## config.mk

```make
export PLATFORM = ihp-sg13g2
export DESIGN_NAME = fetch_unit
export DESIGN_NICKNAME = d
export VERILOG_FILES = /design/src/rtl/cpu_pkg.sv /design/src/rtl/pc_reg.sv /design/src/rtl/fetch_unit.sv
export SDC_FILE = /design/constraint.sdc
export NUM_CORES = 1
export LEC_CHECK = 0
export ABC_CLOCK_PERIOD_IN_PS = 1350
export BUFFER_PORTS_ARGS = -buffer_cell sg13g2_buf_2
export CAP_MARGIN = 20
export CORE_MARGIN = 20
export CORE_UTILIZATION = 51
export CTS_BUF_LIST = sg13g2_buf_4
export DETAILED_ROUTE_END_ITERATION = 10
export GPL_ROUTABILITY_DRIVEN = 0
export PLACE_DENSITY_LB_ADDON = 0.25
export SETUP_SLACK_MARGIN = 0.5
export SLEW_MARGIN = 30
export SYNTH_ARGS = -nofsm -noshare
export SYNTH_HDL_FRONTEND = slang
export SYNTH_SLANG_ARGS = --single-unit
```

## constraint.sdc

```tcl
create_clock -name clk -period 1.35 [get_ports clk]
set_input_delay 0.135 -clock clk [delete_from_list [all_inputs] [get_ports clk]]
set_output_delay 0.135 -clock clk [all_outputs]
set_load 0.01 [all_outputs]
```

## src/rtl/cpu_pkg.sv

```systemverilog
// rtl/cpu_pkg.sv - shared opcode, pc_ctrl and IR field definitions for the fetch path
package cpu_pkg;

  localparam logic [3:0] OP_NOP = 4'h0;
  localparam logic [3:0] OP_LDI = 4'h1;
  localparam logic [3:0] OP_ADD = 4'h2;
  localparam logic [3:0] OP_SUB = 4'h3;
  localparam logic [3:0] OP_JMP = 4'h8;
  localparam logic [3:0] OP_HLT = 4'hF;

  localparam logic [1:0] PC_HOLD = 2'b00;
  localparam logic [1:0] PC_INC  = 2'b01;
  localparam logic [1:0] PC_JMP  = 2'b10;

  localparam int OPC_MSB = 15;
  localparam int OPC_LSB = 12;
  localparam int RD_MSB  = 11;
  localparam int RD_LSB  = 10;
  localparam int RS_MSB  = 9;
  localparam int RS_LSB  = 8;
  localparam int IMM_MSB = 7;
  localparam int IMM_LSB = 0;

  typedef enum logic [1:0] {
    ST_IDLE = 2'd0,
    ST_REQ  = 2'd1,
    ST_WAIT = 2'd2,
    ST_DONE = 2'd3
  } fetch_state_t;

endpackage

```

## src/rtl/pc_reg.sv

```systemverilog
// rtl/pc_reg.sv - program counter with wrapping increment and jump load
// PC_REL_JMP_EN selects a pc-relative (sign-extended imm) jump instead of absolute.
module pc_reg #(
  parameter int PC_W     = 8,
  parameter int RESET_PC = 0
) (
  input  logic            clk,
  input  logic            rst_n,
  input  logic            inc,
  input  logic            jmp,
  input  logic [7:0]      imm,
  output logic [PC_W-1:0] pc
);

  logic [PC_W-1:0] target;

`ifdef PC_REL_JMP_EN
  assign target = pc + PC_W'($signed(imm));
`else
  assign target = PC_W'(imm);
`endif

  // Increment wraps naturally at 2^PC_W; jump and increment never coincide.
  always_ff @(posedge clk or negedge rst_n) begin
    if (!rst_n) begin
      pc <= PC_W'(RESET_PC);
    end else if (jmp) begin
      pc <= target;
    end else if (inc) begin
      pc <= pc + 1'b1;
    end
  end

endmodule

```

## src/rtl/fetch_unit.sv

```systemverilog
// rtl/fetch_unit.sv - instruction fetch FSM, ROM latency counter and IR decode
// Jump addressing mode follows PC_REL_JMP_EN (see pc_reg).
module fetch_unit
  import cpu_pkg::*;
#(
  parameter int PC_W     = 8,
  parameter int ROM_LAT  = 2,
  parameter int RESET_PC = 0
) (
  input  logic            clk,
  input  logic            rst_n,
  input  logic            en_fetch,
  input  logic            en_pc,
  input  logic [1:0]      pc_ctrl,
  output logic [PC_W-1:0] rom_addr,
  output logic            rom_rd,
  input  logic [15:0]     rom_data,
  output logic            fetch_done,
  output logic [3:0]      opcode,
  output logic [1:0]      rd,
  output logic [1:0]      rs,
  output logic [7:0]      imm,
  output logic [PC_W-1:0] pc,
  output logic            busy
);

  localparam logic [1:0] CNT_INIT = 2'(ROM_LAT - 1);

  fetch_state_t state;
  logic [1:0]   cnt;
  logic [15:0]  ir;
  logic         en_fetch_q;
  logic         jmp_q;
  logic         fetch_rise;
  logic         jmp_req;
  logic         jmp_en;
  logic         inc_en;

  assign fetch_rise = en_fetch & ~en_fetch_q;
  assign jmp_req    = en_pc & (pc_ctrl == PC_JMP);
  // Edge registers track every cycle, so a request held across a fetch never fires late.
  assign jmp_en     = (state == ST_IDLE) & jmp_req & ~jmp_q;
  assign inc_en     = (state == ST_DONE) & en_pc & (pc_ctrl == PC_INC);

  pc_reg #(
    .PC_W     (PC_W),
    .RESET_PC (RESET_PC)
  ) u_pc_reg (
    .clk   (clk),
    .rst_n (rst_n),
    .inc   (inc_en),
    .jmp   (jmp_en),
    .imm   (imm),
    .pc    (pc)
  );

  assign rom_addr = pc;
  assign opcode   = ir[OPC_MSB:OPC_LSB];
  assign rd       = ir[RD_MSB:RD_LSB];
  assign rs       = ir[RS_MSB:RS_LSB];
  assign imm      = ir[IMM_MSB:IMM_LSB];

  always_ff @(posedge clk or negedge rst_n) begin
    if (!rst_n) begin
      state      <= ST_IDLE;
      cnt        <= 2'd0;
      ir         <= 16'd0;
      en_fetch_q <= 1'b0;
      jmp_q      <= 1'b0;
      rom_rd     <= 1'b0;
      fetch_done <= 1'b0;
      busy       <= 1'b0;
    end else begin
      en_fetch_q <= en_fetch;
      jmp_q      <= jmp_req;
      rom_rd     <= 1'b0;
      fetch_done <= 1'b0;
      case (state)
        ST_IDLE: begin
          if (fetch_rise) begin
            state  <= ST_REQ;
            rom_rd <= 1'b1;
            busy   <= 1'b1;
          end
        end
        ST_REQ: begin
          state <= ST_WAIT;
          cnt   <= CNT_INIT;
        end
        ST_WAIT: begin
          if (cnt == 2'd0) begin
            ir         <= rom_data;
            state      <= ST_DONE;
            fetch_done <= 1'b1;
          end else begin
            cnt <= cnt - 1'b1;
          end
        end
        ST_DONE: begin
          state <= ST_IDLE;
          busy  <= 1'b0;
        end
        default: begin
          state <= ST_IDLE;
          busy  <= 1'b0;
        end
      endcase
    end
  end

endmodule

```

Word level (Yosys, flattened, before mapping). Cells that the tools add are included.

$add $sub $neg: 2. Reduce and logical (&&, ||, !) cells: 9. Eq/ne operators: 8. Magnitude comparators: 0. Bitwise gates (word level): 8. Multipliers: 0. Mux-type cells: 13. Divide/modulo/power cells: 0. Shift operators: 0.

Operator list (count): $mux W8 (2); $add A8 B1 Y8 const B (1); $pmux W2 S4 (1); $reduce_and A2 Y1 (4); $and A1 B1 Y1 (6); $eq A2 B2 Y1 const B (3); $mux W2 (3); $ne A2 B2 Y1 const B (3); $reduce_bool A2 Y1 (3); $mux W1 (5); $eq A2 B1 Y1 const B (2); $logic_not A2 Y1 (2); $pmux W2 S2 (1); $not A1 Y1 (2); $pmux W1 S2 (1); $sub A2 B1 Y2 const B (1).

Memories kept: 0. Bits in read-only memories: 0. Bits in registers: 33. Latch bits: 0. Bits of input ports: 22. Memory bits (writable): 0. Logic and storage cells: 49. Output and inout bits: 35.

Logic depth before layout (Yosys ltp). Gate-level depths: netlist of run 1.

Depth after elaboration: 5. Gate-level depth with buffers: 6. Depth with buffers taken out: 4.

Cells and area by module. Synthesis of run 1 repeated with hierarchy kept, for this count alone.

Cell total of the unflattened synthesis: 128. Area, all modules: 2714.3 um^2.

By module, submodules not included: fetch_unit (cells each 77, sequential area each 1224.7 um^2, instances 1, area each 1901.5 um^2); pc_reg (cells each 51, sequential area each 391.9 um^2, instances 1, area each 812.8 um^2).

Worst setup path after synthesis of run 1. Ideal clock, no wire load.

Path kind: register to register. Start: reg state[1]. End: reg u_pc_reg.pc[7]. Required time: 1.232 ns. Setup time: 0.118 ns. Stages on the path, launching flop included: 6. Data arrival time: 0.982 ns. Path buffers: 1. Path slack: 0.250 ns. Period minus slack after synthesis: 1.100 ns. Path through: dfrbpq_1 buf_8 nand4_1 nor4_2 nand4_1 mux2_1.

Cells in the longest elaborated chain, start to end: 4. Elaborated cells between the ends (all ways): 8. Classes of those cells: 1 x eq/ne; 1 x mux; 4 x bitwise; 2 x reduce/logical.

RTL lines: start, declared (RTL line fetch_unit.sv:29) `fetch_state_t state;`; start signal, assigned (RTL line fetch_unit.sv:65) `state <= ST_IDLE;`; start signal, assigned (RTL line fetch_unit.sv:81) `state <= ST_REQ;`; start signal, assigned (RTL line fetch_unit.sv:87) `state <= ST_WAIT;`; $eq A2 B2 Y1 or $logic_not A2 Y1 (tied branches) (RTL line fetch_unit.sv:43, fetch_unit.sv:42); $and A1 B1 Y1 (on tied branches) (2 in series) (RTL line fetch_unit.sv:43, fetch_unit.sv:42); $reduce_bool A2 Y1 (no source line) or $mux W8 (tied branches); end signal, assigned (RTL line pc_reg.sv:26) `pc <= PC_W'(RESET_PC);`; end signal, assigned (RTL line pc_reg.sv:28) `pc <= target;`; end signal, assigned (RTL line pc_reg.sv:30) `pc <= pc + 1'b1;`; end, declared (RTL line pc_reg.sv:12) `output logic [PC_W-1:0] pc`.

Parallel ways exist; a longest one is shown, timed or not. A chain may end at the register's enable or synchronous reset.

Worst setup path after layout of run 1.
Start: reg state[1]. End: reg u_pc_reg.pc[2].

Same word-level chain as after synthesis.

==> qor.yml, run 1 <==
status:
  status: "finished, final reports clean"
die:
  fp.coreArea_um2: 4866
  dieArea_um2: 12570
  row_count: 18
  die_w_um: 112.1
  io_pins: 57
  start_util_pct: 54.51
  taps: 0
  chipHeight_um: 112.1
final_layout:
  fin_cells: 214
  fin_area_um2: 3549
  final_common_cell: "buf_2"
  multi_input_area_um2: 905.4
  largest_reg_flops: 16
  area_growth_pct: 33.79
  fillers: 211
  final_layout_size_suffix_gt1_share_pct: 42.99
  final_nets: 231
  seqCellArea_um2: 1626
  layout_common_cells: "buf_2, dfrbpq_1, mux2_1"
  n_antenna_cell: 0
critical_path:
  worst_path_largest_cell_delay_ns: 0.20
  path_max_fanout: 5
  crit_required_ns: 1.44
  reg2reg_depth: 6
  cp_cell_sequence: "nand4_1, buf_2, nor2_2, buf_2, mux2_1, o21ai_1"
  setup.worst_path.end_class: "flip-flop"
  crit_slowest_cell: "dfrbpq_2"
  critPathArrivalTime_ns: 1.08
  cp_common_cell: "buf_2"
  start_kind: "flip-flop"
  path_class: "reg -> reg"
cts:
  clk_pin_slew_worst_paths_ns: 0.04
  numCtsBuffers: 9
  clockBufferDepth: 2
  cts_tree: "done"
  clk_latency_ns: 0.22
  h-tree-depth: 3
  root_buffer: "buf_4"
  cts.sinks: 33
yosys:
  seq_area_frac_synth_pct: 60.94
  synth_nets: 147
  syn_area_um2: 2653
  synth_top_area_cell: "dfrbpq_1"
  dominantRegCellSynth: "dfrbpq_1"
  netlist.area_leader.share_pct: 60.94
  yosysWarningCount: 1
  synth_area_leaders: "dfrbpq_1, mux2_1, o21ai_1"
  syn-instance-count: 125
  synthDistinctLibCells: 27
  avgSynthCellArea_um2: 21.22
  ys_ff_latch: 33
hold_path:
  hold_path_depth: 3
  hold_class: "in -> reg"
routing:
  vias: 1132
  drtPass1Iterations: 4
  antenna_left: 0
  route.detailed.drc: 0
  viasPerCell: 5.290
  routedWlPerCell_um: 25.49
  wirelength_mm: 5.454
  drt_iter0_drc: 70
placed_design:
  pre_cts_slack_ns: 0.1462
  placed_cells: 179
  dp_hpwl_mm: 4.076
  io_buffers: 56
  place_area_um2: 3117
sta:
  drv_fanout: 0
  setup_tns_ns: 0
  setup_violations: 0
  fin_crit_sh_pct: 73.39
  min_period_ns: 0.9907
  worstMarginPinSlew_ns: 0.2447
  finalHoldViolCount: 0
  setup_slack_ns: 0.3593
  timing.fmax_mhz: 1009
  slew_headroom_pct: 90.24
  finClkSkew_ns: 0.003534
  slew_violations: 0
  rsz0062_at_grt: "yes"
grt:
  grt_usage_pct: 6.362
  grt_pass1_wl_mm: 8.380
  grt_max_degree: 9
  antenna_found_initial: 0
  grt_pass1_vias: 1241
  grt-ovfl-total: 0
power_and_ir_drop:
  powerDensity_nw_per_um2: 1085
  power_leakage_nw: 108.6
  ir_drop_mv: 10.28
  p_total_w: 0.003852
run:
  drv_cap: 0
==> cells in the mapped netlist (3+ instances only) <==
| library cell | n |
|---|---|
| nand2_1 | 12 |
| o21ai_1 | 10 |
| xnor2_1 | 4 |
| buf_1 | 11 |
| nor2_1 | 3 |
| dfrbpq_1 | 33 |
| inv_1 | 8 |
| nor4_1 | 3 |
| mux2_1 | 17 |
==> critical path, delay by kind of cell (launching register included) <==
| family | cells | cell delay [ns] |
|---|---|---|
| flip-flops | 1 | 0.20 |
| AND/OR/NAND/NOR | 2 | 0.17 |
| AO/OA/AOI/OAI | 1 | 0.10 |
| multiplexers | 1 | 0.16 |
| buffers and inverters | 2 | 0.23 |
==> worst paths after layout <==
kind	slack [ns]	endpoint	start
worst min register to register	0.26	rom_rd$_DFF_PN0_	en_fetch_q$_DFF_PN0_
worst max register to register	0.36	u_pc_reg.pc[2]$_DFFE_PN0P_	state[1]$_DFFE_PN0P_
max in group asynchronous	0.87	u_pc_reg.pc[0]$_DFFE_PN0P_	rst_n
worst min-delay path	0.08	ir[1]$_DFFE_PN0P_	rom_data[1]
worst max-delay path	0.36	u_pc_reg.pc[2]$_DFFE_PN0P_	state[1]$_DFFE_PN0P_
min in group asynchronous	0.17	ir[1]$_DFFE_PN0P_	rst_n
==> cell type report <==
class | count | area share, %
clock buffer | 9 | 3.681
sequential | 33 | 45.81
timing repair buffer | 86 | 22.70
multi-input combinational | 71 | 25.51
clock inverter | 7 | 1.074
inverter | 8 | 1.227
==> cells by family (layout without fill, tap and decap cells) <==
group / Yosys count / after routing / synth area share, %
AO/OA/AOI/OAI: 15 / 15 / 5.744
XOR/XNOR: 5 / 5 / 2.736
buffers and inverters: 21 / 110 / 6.430
flip-flops: 33 / 33 / 60.94
multiplexers: 17 / 17 / 11.63
AND/OR/NAND/NOR: 34 / 34 / 12.52
==> through the flow <==
| stage | hold slack [ns] | util, % |
|---|---|---|
| after floorplan | 0.1672 | - |
| after global placement | 0.2324 | 64.06 |
| after detailed placement | 0.2344 | 64.06 |
| after CTS | 0.003824 | 71.14 |
| after global routing | 0.07014 | 72.93 |
| final | 0.07553 | 72.93 |
==> where the power goes <==
group / switching [W] / internal [W]
logic: 0.000566 / 0.000676
registers: 0.000184 / 0.00193
clock network: 0.000240 / 0.000259
total: 0.000990 / 0.00286
==> repair_timing <==
| item | in CTS | in global routing |
|---|---|---|
| setup endpoints to repair | 26 | 26 |
| hold buffers | 0 | 1 |
| endpoints found under the hold margin | 0 | 1 |
| pin swaps | 10 | 13 |
| setup buffers | 16 | 2 |
| gates resized for setup | 16 | 7 |
==> routing by layer <==
| metal | vias to the layer above | track usage [%] | wire [um] |
|---|---|---|---|
| Metal5 | - | 0 | 0 |
| Metal4 | 0 | 0.1952 | 62 |
| Metal3 | 13 | 10.02 | 2488 |
| Metal2 | 496 | 16.04 | 2903 |
| Metal1 | 623 | - | - |
Note: power is estimated with default switching activity, not from simulation.
==> run 2: changes to the inputs <==
--- a/config.mk
+++ b/config.mk
@@ -5,7 +5,8 @@
 export SDC_FILE = /design/constraint.sdc
 export NUM_CORES = 1
 export LEC_CHECK = 0
-export ABC_CLOCK_PERIOD_IN_PS = 1350
+export ABC_AREA = 1
+export ABC_CLOCK_PERIOD_IN_PS = 1000
 export BUFFER_PORTS_ARGS = -buffer_cell sg13g2_buf_2
 export CAP_MARGIN = 20
 export CORE_MARGIN = 20
==> constraint.sdc (replaced) <==
create_clock -name clk -period 1 [get_ports clk]
set_input_delay 0.1 -clock clk [delete_from_list [all_inputs] [get_ports clk]]
set_output_delay 0.1 -clock clk [all_outputs]
set_load 0.01 [all_outputs]
==> run 2 against run 1 <==
The run now ends with setup timing unresolved. Non-clock buffer count up 40. Synthesized area up 1.2%. Worst setup slack worse by 0.37 ns. Utilization up 16 points. Flip-flop and latch count unchanged. Worst hold slack worse by 0.045 ns. Via count up 35%. Synthesized cell count up 13%. Sequential share of layout area down 7.9 points.
==> qor.yml, run 2 <==
yosys:
  seq_area_frac_synth_pct: 60.25
  avgSynthCellArea_um2: 19.03
  synth_area_leaders: "dfrbpq_1, mux2_1, inv_1"
  synth_top_area_cell: "dfrbpq_1"
  synth_nets: 163
  syn_area_um2: 2683
  ys_ff_latch: 33
  yosysWarningCount: 1
  synthDistinctLibCells: 26
  ys_top_cells_by_count: "dfrbpq_1, inv_1, mux2_1"
  dominantRegCellSynth: "dfrbpq_1"
  syn-instance-count: 141
  netlist.area_leader.share_pct: 60.25
  synth_most_common_cell: "dfrbpq_1"
routing:
  drt-metal2-wl_mm: 4.364
  viasPerCell: 5.621
  metal3_length_mm: 2.670
  vias: 1529
  routedWlPerCell_um: 27.88
  wirelength_mm: 7.582
  wl_metal4_um: 547
  drt_iter0_drc: 103
  drtPass1Iterations: 4
  route.detailed.drc: 0
  antenna_left: 0
critical_path:
  path_max_fanout: 4
  crit_required_ns: 1.10
  path_class: "reg -> reg"
  critPathArrivalTime_ns: 1.12
  setup.worst_path.end_class: "flip-flop"
  start_kind: "flip-flop"
final_layout:
  n_antenna_cell: 0
  final_common_cell: "buf_1"
  fin_util_pct: 88.89
  final_nets: 289
  area_growth_pct: 62.27
  largest_reg_flops: 16
  multi_input_area_um2: 927.2
  seqCellArea_um2: 1651
  fillers: 139
  layout_common_cells: "buf_1, buf_2, buf_8"
  final_layout_size_suffix_gt1_share_pct: 49.63
  fin_area_um2: 4355
placed_design:
  place_area_um2: 3226
  dp_hpwl_mm: 4.347
  io_buffers: 56
cts:
  clk_pin_slew_worst_paths_ns: 0.05
  clk_latency_ns: 0.22
  h-tree-depth: 3
  numCtsBuffers: 9
  clockBufferDepth: 2
  root_buffer: "buf_4"
  cts_tree: "done"
  cts.sinks: 33
sta:
  hold-worst-slack_ns: 0.03023
  finClkSkew_ns: 0.01158
  slew_violations: 0
  slew_headroom_pct: 88.81
  worstMarginPinSlew_ns: 0.2805
  drv_fanout: 0
  min_period_ns: 1.014
  finalHoldViolCount: 0
  setup_violations: 2
  setup_tns_ns: -0.01429
  fin_crit_sh_pct: 101.4
  setup_slack_ns: -0.01413
  timing.fmax_mhz: 986.1
  rsz0062_at_grt: "yes"
die:
  fp.coreArea_um2: 4899
  die_w_um: 112.5
  dieArea_um2: 12660
  io_pins: 57
  start_util_pct: 54.78
  taps: 0
  row_count: 18
  chipHeight_um: 112.5
power_and_ir_drop:
  ir_drop_mv: 10.37
  powerDensity_nw_per_um2: 1483
  p_total_w: 0.006458
  power_leakage_nw: 85.04
grt:
  grt_pass1_wl_mm: 9.748
  grt_usage_pct: 7.302
  antenna_found_initial: 0
  grt_max_degree: 9
  grt_pass1_vias: 1418
  grt-ovfl-total: 0
status:
  status: "finished with violations"
  violations: "setup timing"
run:
  drv_cap: 0
hold_path:
  hold_class: "in -> reg"
==> run 2: final cells by class <==
cell class	count	share of cell area (%)
Clock inverter	7	0.8750
Multi-Input combinational cell	77	21.29
Sequential cell	33	37.92
Clock buffer	9	3.000
Timing Repair Buffer	126	33.88
Inverter	20	3.042
==> run 2: repair_timing <==
item	in CTS	in global routing
setup buffers	38	20
hold buffers	1	0
pin swaps	14	15
gates resized for setup	43	27
endpoints found under the setup margin	66	66
hold endpoints to repair	1	0
==> run 2: routing by layer <==
metal   GRT usage, %  up-vias  part of all wire, %
Metal2         19.92      699                   58
Metal4        0.6576        0                  7.2
Metal3         10.04       88                   35
Metal5             0        -                    0
Metal1             -      742                    -
==> run 2: cells by family after synthesis <==
| logic type | share of synthesized area, % |
|---|---|
| flip-flops | 60.25 |
| multiplexers | 8.790 |
| XOR/XNOR | 1.082 |
| AND/OR/NAND/NOR | 14.13 |
| buffers and inverters | 8.181 |
| AO/OA/AOI/OAI | 7.570 |
==> run 2: path summary, 6_finish.rpt <==
check / to / startpoint / slack, ns / cells after the start
setup / recovery: u_pc_reg.pc[7]$_DFFE_PN0P_ / u_pc_reg.pc[1]$_DFFE_PN0P_ / -0.01 / 5
hold / removal: jmp_q$_DFF_PN0_ / pc_ctrl[0] / 0.03 / 2
setup reg to reg: u_pc_reg.pc[7]$_DFFE_PN0P_ / u_pc_reg.pc[1]$_DFFE_PN0P_ / -0.01 / 5
hold reg to reg: cnt[1]$_DFFE_PN0P_ / cnt[1]$_DFFE_PN0P_ / 0.31 / 2
max in group asynchronous: u_pc_reg.pc[0]$_DFFE_PN0P_ / rst_n / 0.51 / 2
min in group asynchronous: ir[9]$_DFFE_PN0P_ / rst_n / 0.13 / 1
==> run 2: report_power, final <==
group          total, W  internal, W  switching (W)
Clock          0.000705     0.000351       0.000354
Combinational   0.00282      0.00170        0.00111
Sequential      0.00294      0.00262       0.000321
Total           0.00646      0.00467        0.00179
==> run 2: worst max-delay path: stages, from the launching register on <==
cell and delay, ns:
dfrbpq_2 0.21, nand3_1 0.14, nor3_2 0.19, nand4_1 0.22, nand3_1 0.09, nand2_1 0.05
==> run 2: per-stage QoR <==
step	std cells	setup slack, ns
2_1_floorplan	141	0.1985
3_3_place_gp	197	0.1096
5_1_grt	272	-0.05305
6_report	272	-0.01413
4_1_cts	252	0.1287
3_5_place_dp	197	0.05590
==> run 3: changes to the inputs <==
--- a/config.mk
+++ b/config.mk
@@ -10,7 +10,7 @@
 export BUFFER_PORTS_ARGS = -buffer_cell sg13g2_buf_2
 export CAP_MARGIN = 20
 export CORE_MARGIN = 20
-export CORE_UTILIZATION = 51
+export CORE_UTILIZATION = 30
 export CTS_BUF_LIST = sg13g2_buf_4
 export DETAILED_ROUTE_END_ITERATION = 10
 export GPL_ROUTABILITY_DRIVEN = 0
==> run 3 against run 2 <==
The flow now finishes without violations. Clock power shrank 2%. Critical endpoint is now ir[8]$_DFFE_PN0P_. Critical path depth stayed put. First-iteration DRC count shrank 60%. Sequential power shrank 2%. Clock skew fell by 0.0049 ns. Largest cell class unchanged. Worst hold slack worse by 0.012 ns. Global-route usage fell by 2.7 points. Register-to-register slack improved by 0.12 ns. Total power decreased by 8.2%.
==> qor.yml, run 3 (synthesized netlist as in run 2, its figures left out) <==
status:
  status: "finished, final reports clean"
critical_path:
  path_class: "reg -> reg"
  worst_path_largest_cell_delay_ns: 0.21
  crit_slowest_cell: "dfrbpq_2"
  critPathArrivalTime_ns: 1.00
  r2r_slack_ns: 0.10
  cp_top_family: "simple AND/OR/NAND/NOR gates"
  crit_cells: 5
  path_max_fanout: 8
  start_kind: "flip-flop"
  r2r-start: "state[1]$_DFFE_PN0P_"
  reg2reg_depth: 5
  r2r_end: "ir[8]$_DFFE_PN0P_"
  startpoint: "state[1]$_DFFE_PN0P_"
  endpoint: "ir[8]$_DFFE_PN0P_"
  cp_cell_sequence: "nor2b_2, nand3_1, buf_2, buf_8, mux2_1"
  setup.worst_path.end_class: "flip-flop"
  cp_num_buf_inv: 2
  crit_required_ns: 1.10
die:
  chipHeight_um: 134.6
  fp.coreArea_um2: 8535
  taps: 0
  io_pins: 57
  start_util_pct: 31.44
  dieArea_um2: 18110
  row_count: 24
  die_w_um: 134.6
routing:
  antenna_left: 0
  wl_metal4_um: 78
  route.detailed.drc: 0
  metal3_length_mm: 2.564
  wirelength_mm: 5.904
  routedWlPerCell_um: 23.15
  drt_iter0_drc: 41
  viasPerCell: 5.004
  vias: 1276
  drt-metal2-wl_mm: 3.260
  drtPass1Iterations: 4
cts:
  numCtsBuffers: 9
  h-tree-depth: 3
  cts.sinks: 33
  clk_latency_ns: 0.22
  clockBufferDepth: 2
  clk_pin_slew_worst_paths_ns: 0.04
  root_buffer: "buf_4"
  cts_tree: "done"
hold_path:
  hold_class: "in -> reg"
sta:
  slew_violations: 0
  setup_tns_ns: 0
  setup_violations: 0
  finClkSkew_ns: 0.006723
  drv_fanout: 0
  rsz0062_at_grt: "yes"
  setup_slack_ns: 0.1021
  worstMarginPinSlew_ns: 0.2042
  fin_crit_sh_pct: 89.79
  finalHoldViolCount: 0
  slew_headroom_pct: 91.86
  timing.fmax_mhz: 1114
  min_period_ns: 0.8979
placed_design:
  pre_cts_slack_ns: 0.1177
  io_buffers: 56
  dp_hpwl_mm: 4.166
final_layout:
  final_layout_size_suffix_gt1_share_pct: 49.02
  largest_reg_flops: 16
  layout_common_cells: "buf_2, buf_1, inv_1"
  final_nets: 272
  n_antenna_cell: 0
  area_growth_pct: 51.05
  final_common_cell: "buf_2"
power_and_ir_drop:
  powerDensity_nw_per_um2: 1462
  power_leakage_nw: 311.1
  ir_drop_mv: 8.743
grt:
  antenna_found_initial: 0
  grt_pass1_wl_mm: 8.697
  grt_usage_pct: 4.616
  grt_max_degree: 9
  grt_pass1_vias: 1298
  grt-ovfl-total: 0
run:
  drv_cap: 0
## run 3: power breakdown
group | switching [W] | internal (W)
Clock | 0.000338 | 0.000350
Sequential | 0.000276 | 0.00261
Combinational | 0.000912 | 0.00144
Total | 0.00153 | 0.00440
## run 3: worst min-delay path by stage
stage	slack (ns)	cells past startpoint	start	end
finish	0.02	2	pc_ctrl[0]	jmp_q$_DFF_PN0_
global route	0.006	2	pc_ctrl[0]	jmp_q$_DFF_PN0_
CTS	0.009	2	pc_ctrl[0]	jmp_q$_DFF_PN0_
detailed placement	0.20	1	en_fetch	en_fetch_q$_DFF_PN0_
global placement	0.20	1	en_fetch	en_fetch_q$_DFF_PN0_
floorplan	0.13	0	en_fetch	en_fetch_q$_DFF_PN0_
## run 3: per-layer routing
| layer | vias to the layer above | global-route usage, % | part of all wire (%) |
|---|---|---|---|
| Metal1 | 712 | - | - |
| Metal2 | 551 | 11.71 | 55 |
| Metal3 | 13 | 7.300 | 43 |
| Metal4 | 0 | 0 | 1.3 |
| Metal5 | - | 0 | 0 |
## run 3: repair_timing
action,CTS,global route
hold endpoints to repair,1,0
hold buffers,1,0
endpoints found under the setup margin,66,66
gates resized for setup,32,15
pin swaps,8,7
setup buffers,31,11
## run 3: final cells by class
cell class	instances	area, um^2
clock buffers	9	130.6
clock inverters	7	38.10
fillers	511	4482
inverters	20	134.3
multi-input cells	77	910.8
flip-flops and latches	33	1647
repair buffers	109	1192
## run 3: stage by stage
stage | hold slack (ns) | total power, W | instance area (um^2) | cells | util, %
global placement | 0.2010 | 0.004394 | 3235 | 196 | 37.90
global route | 0.005560 | 0.006253 | 4053 | 255 | 47.49
finish | 0.01861 | 0.005928 | 4053 | 255 | 47.49
floorplan | 0.1322 | 0.003779 | 2751 | 141 | -
CTS | 0.008968 | 0.005690 | 3881 | 244 | 45.47
detailed placement | 0.2011 | 0.004390 | 3235 | 196 | 37.90
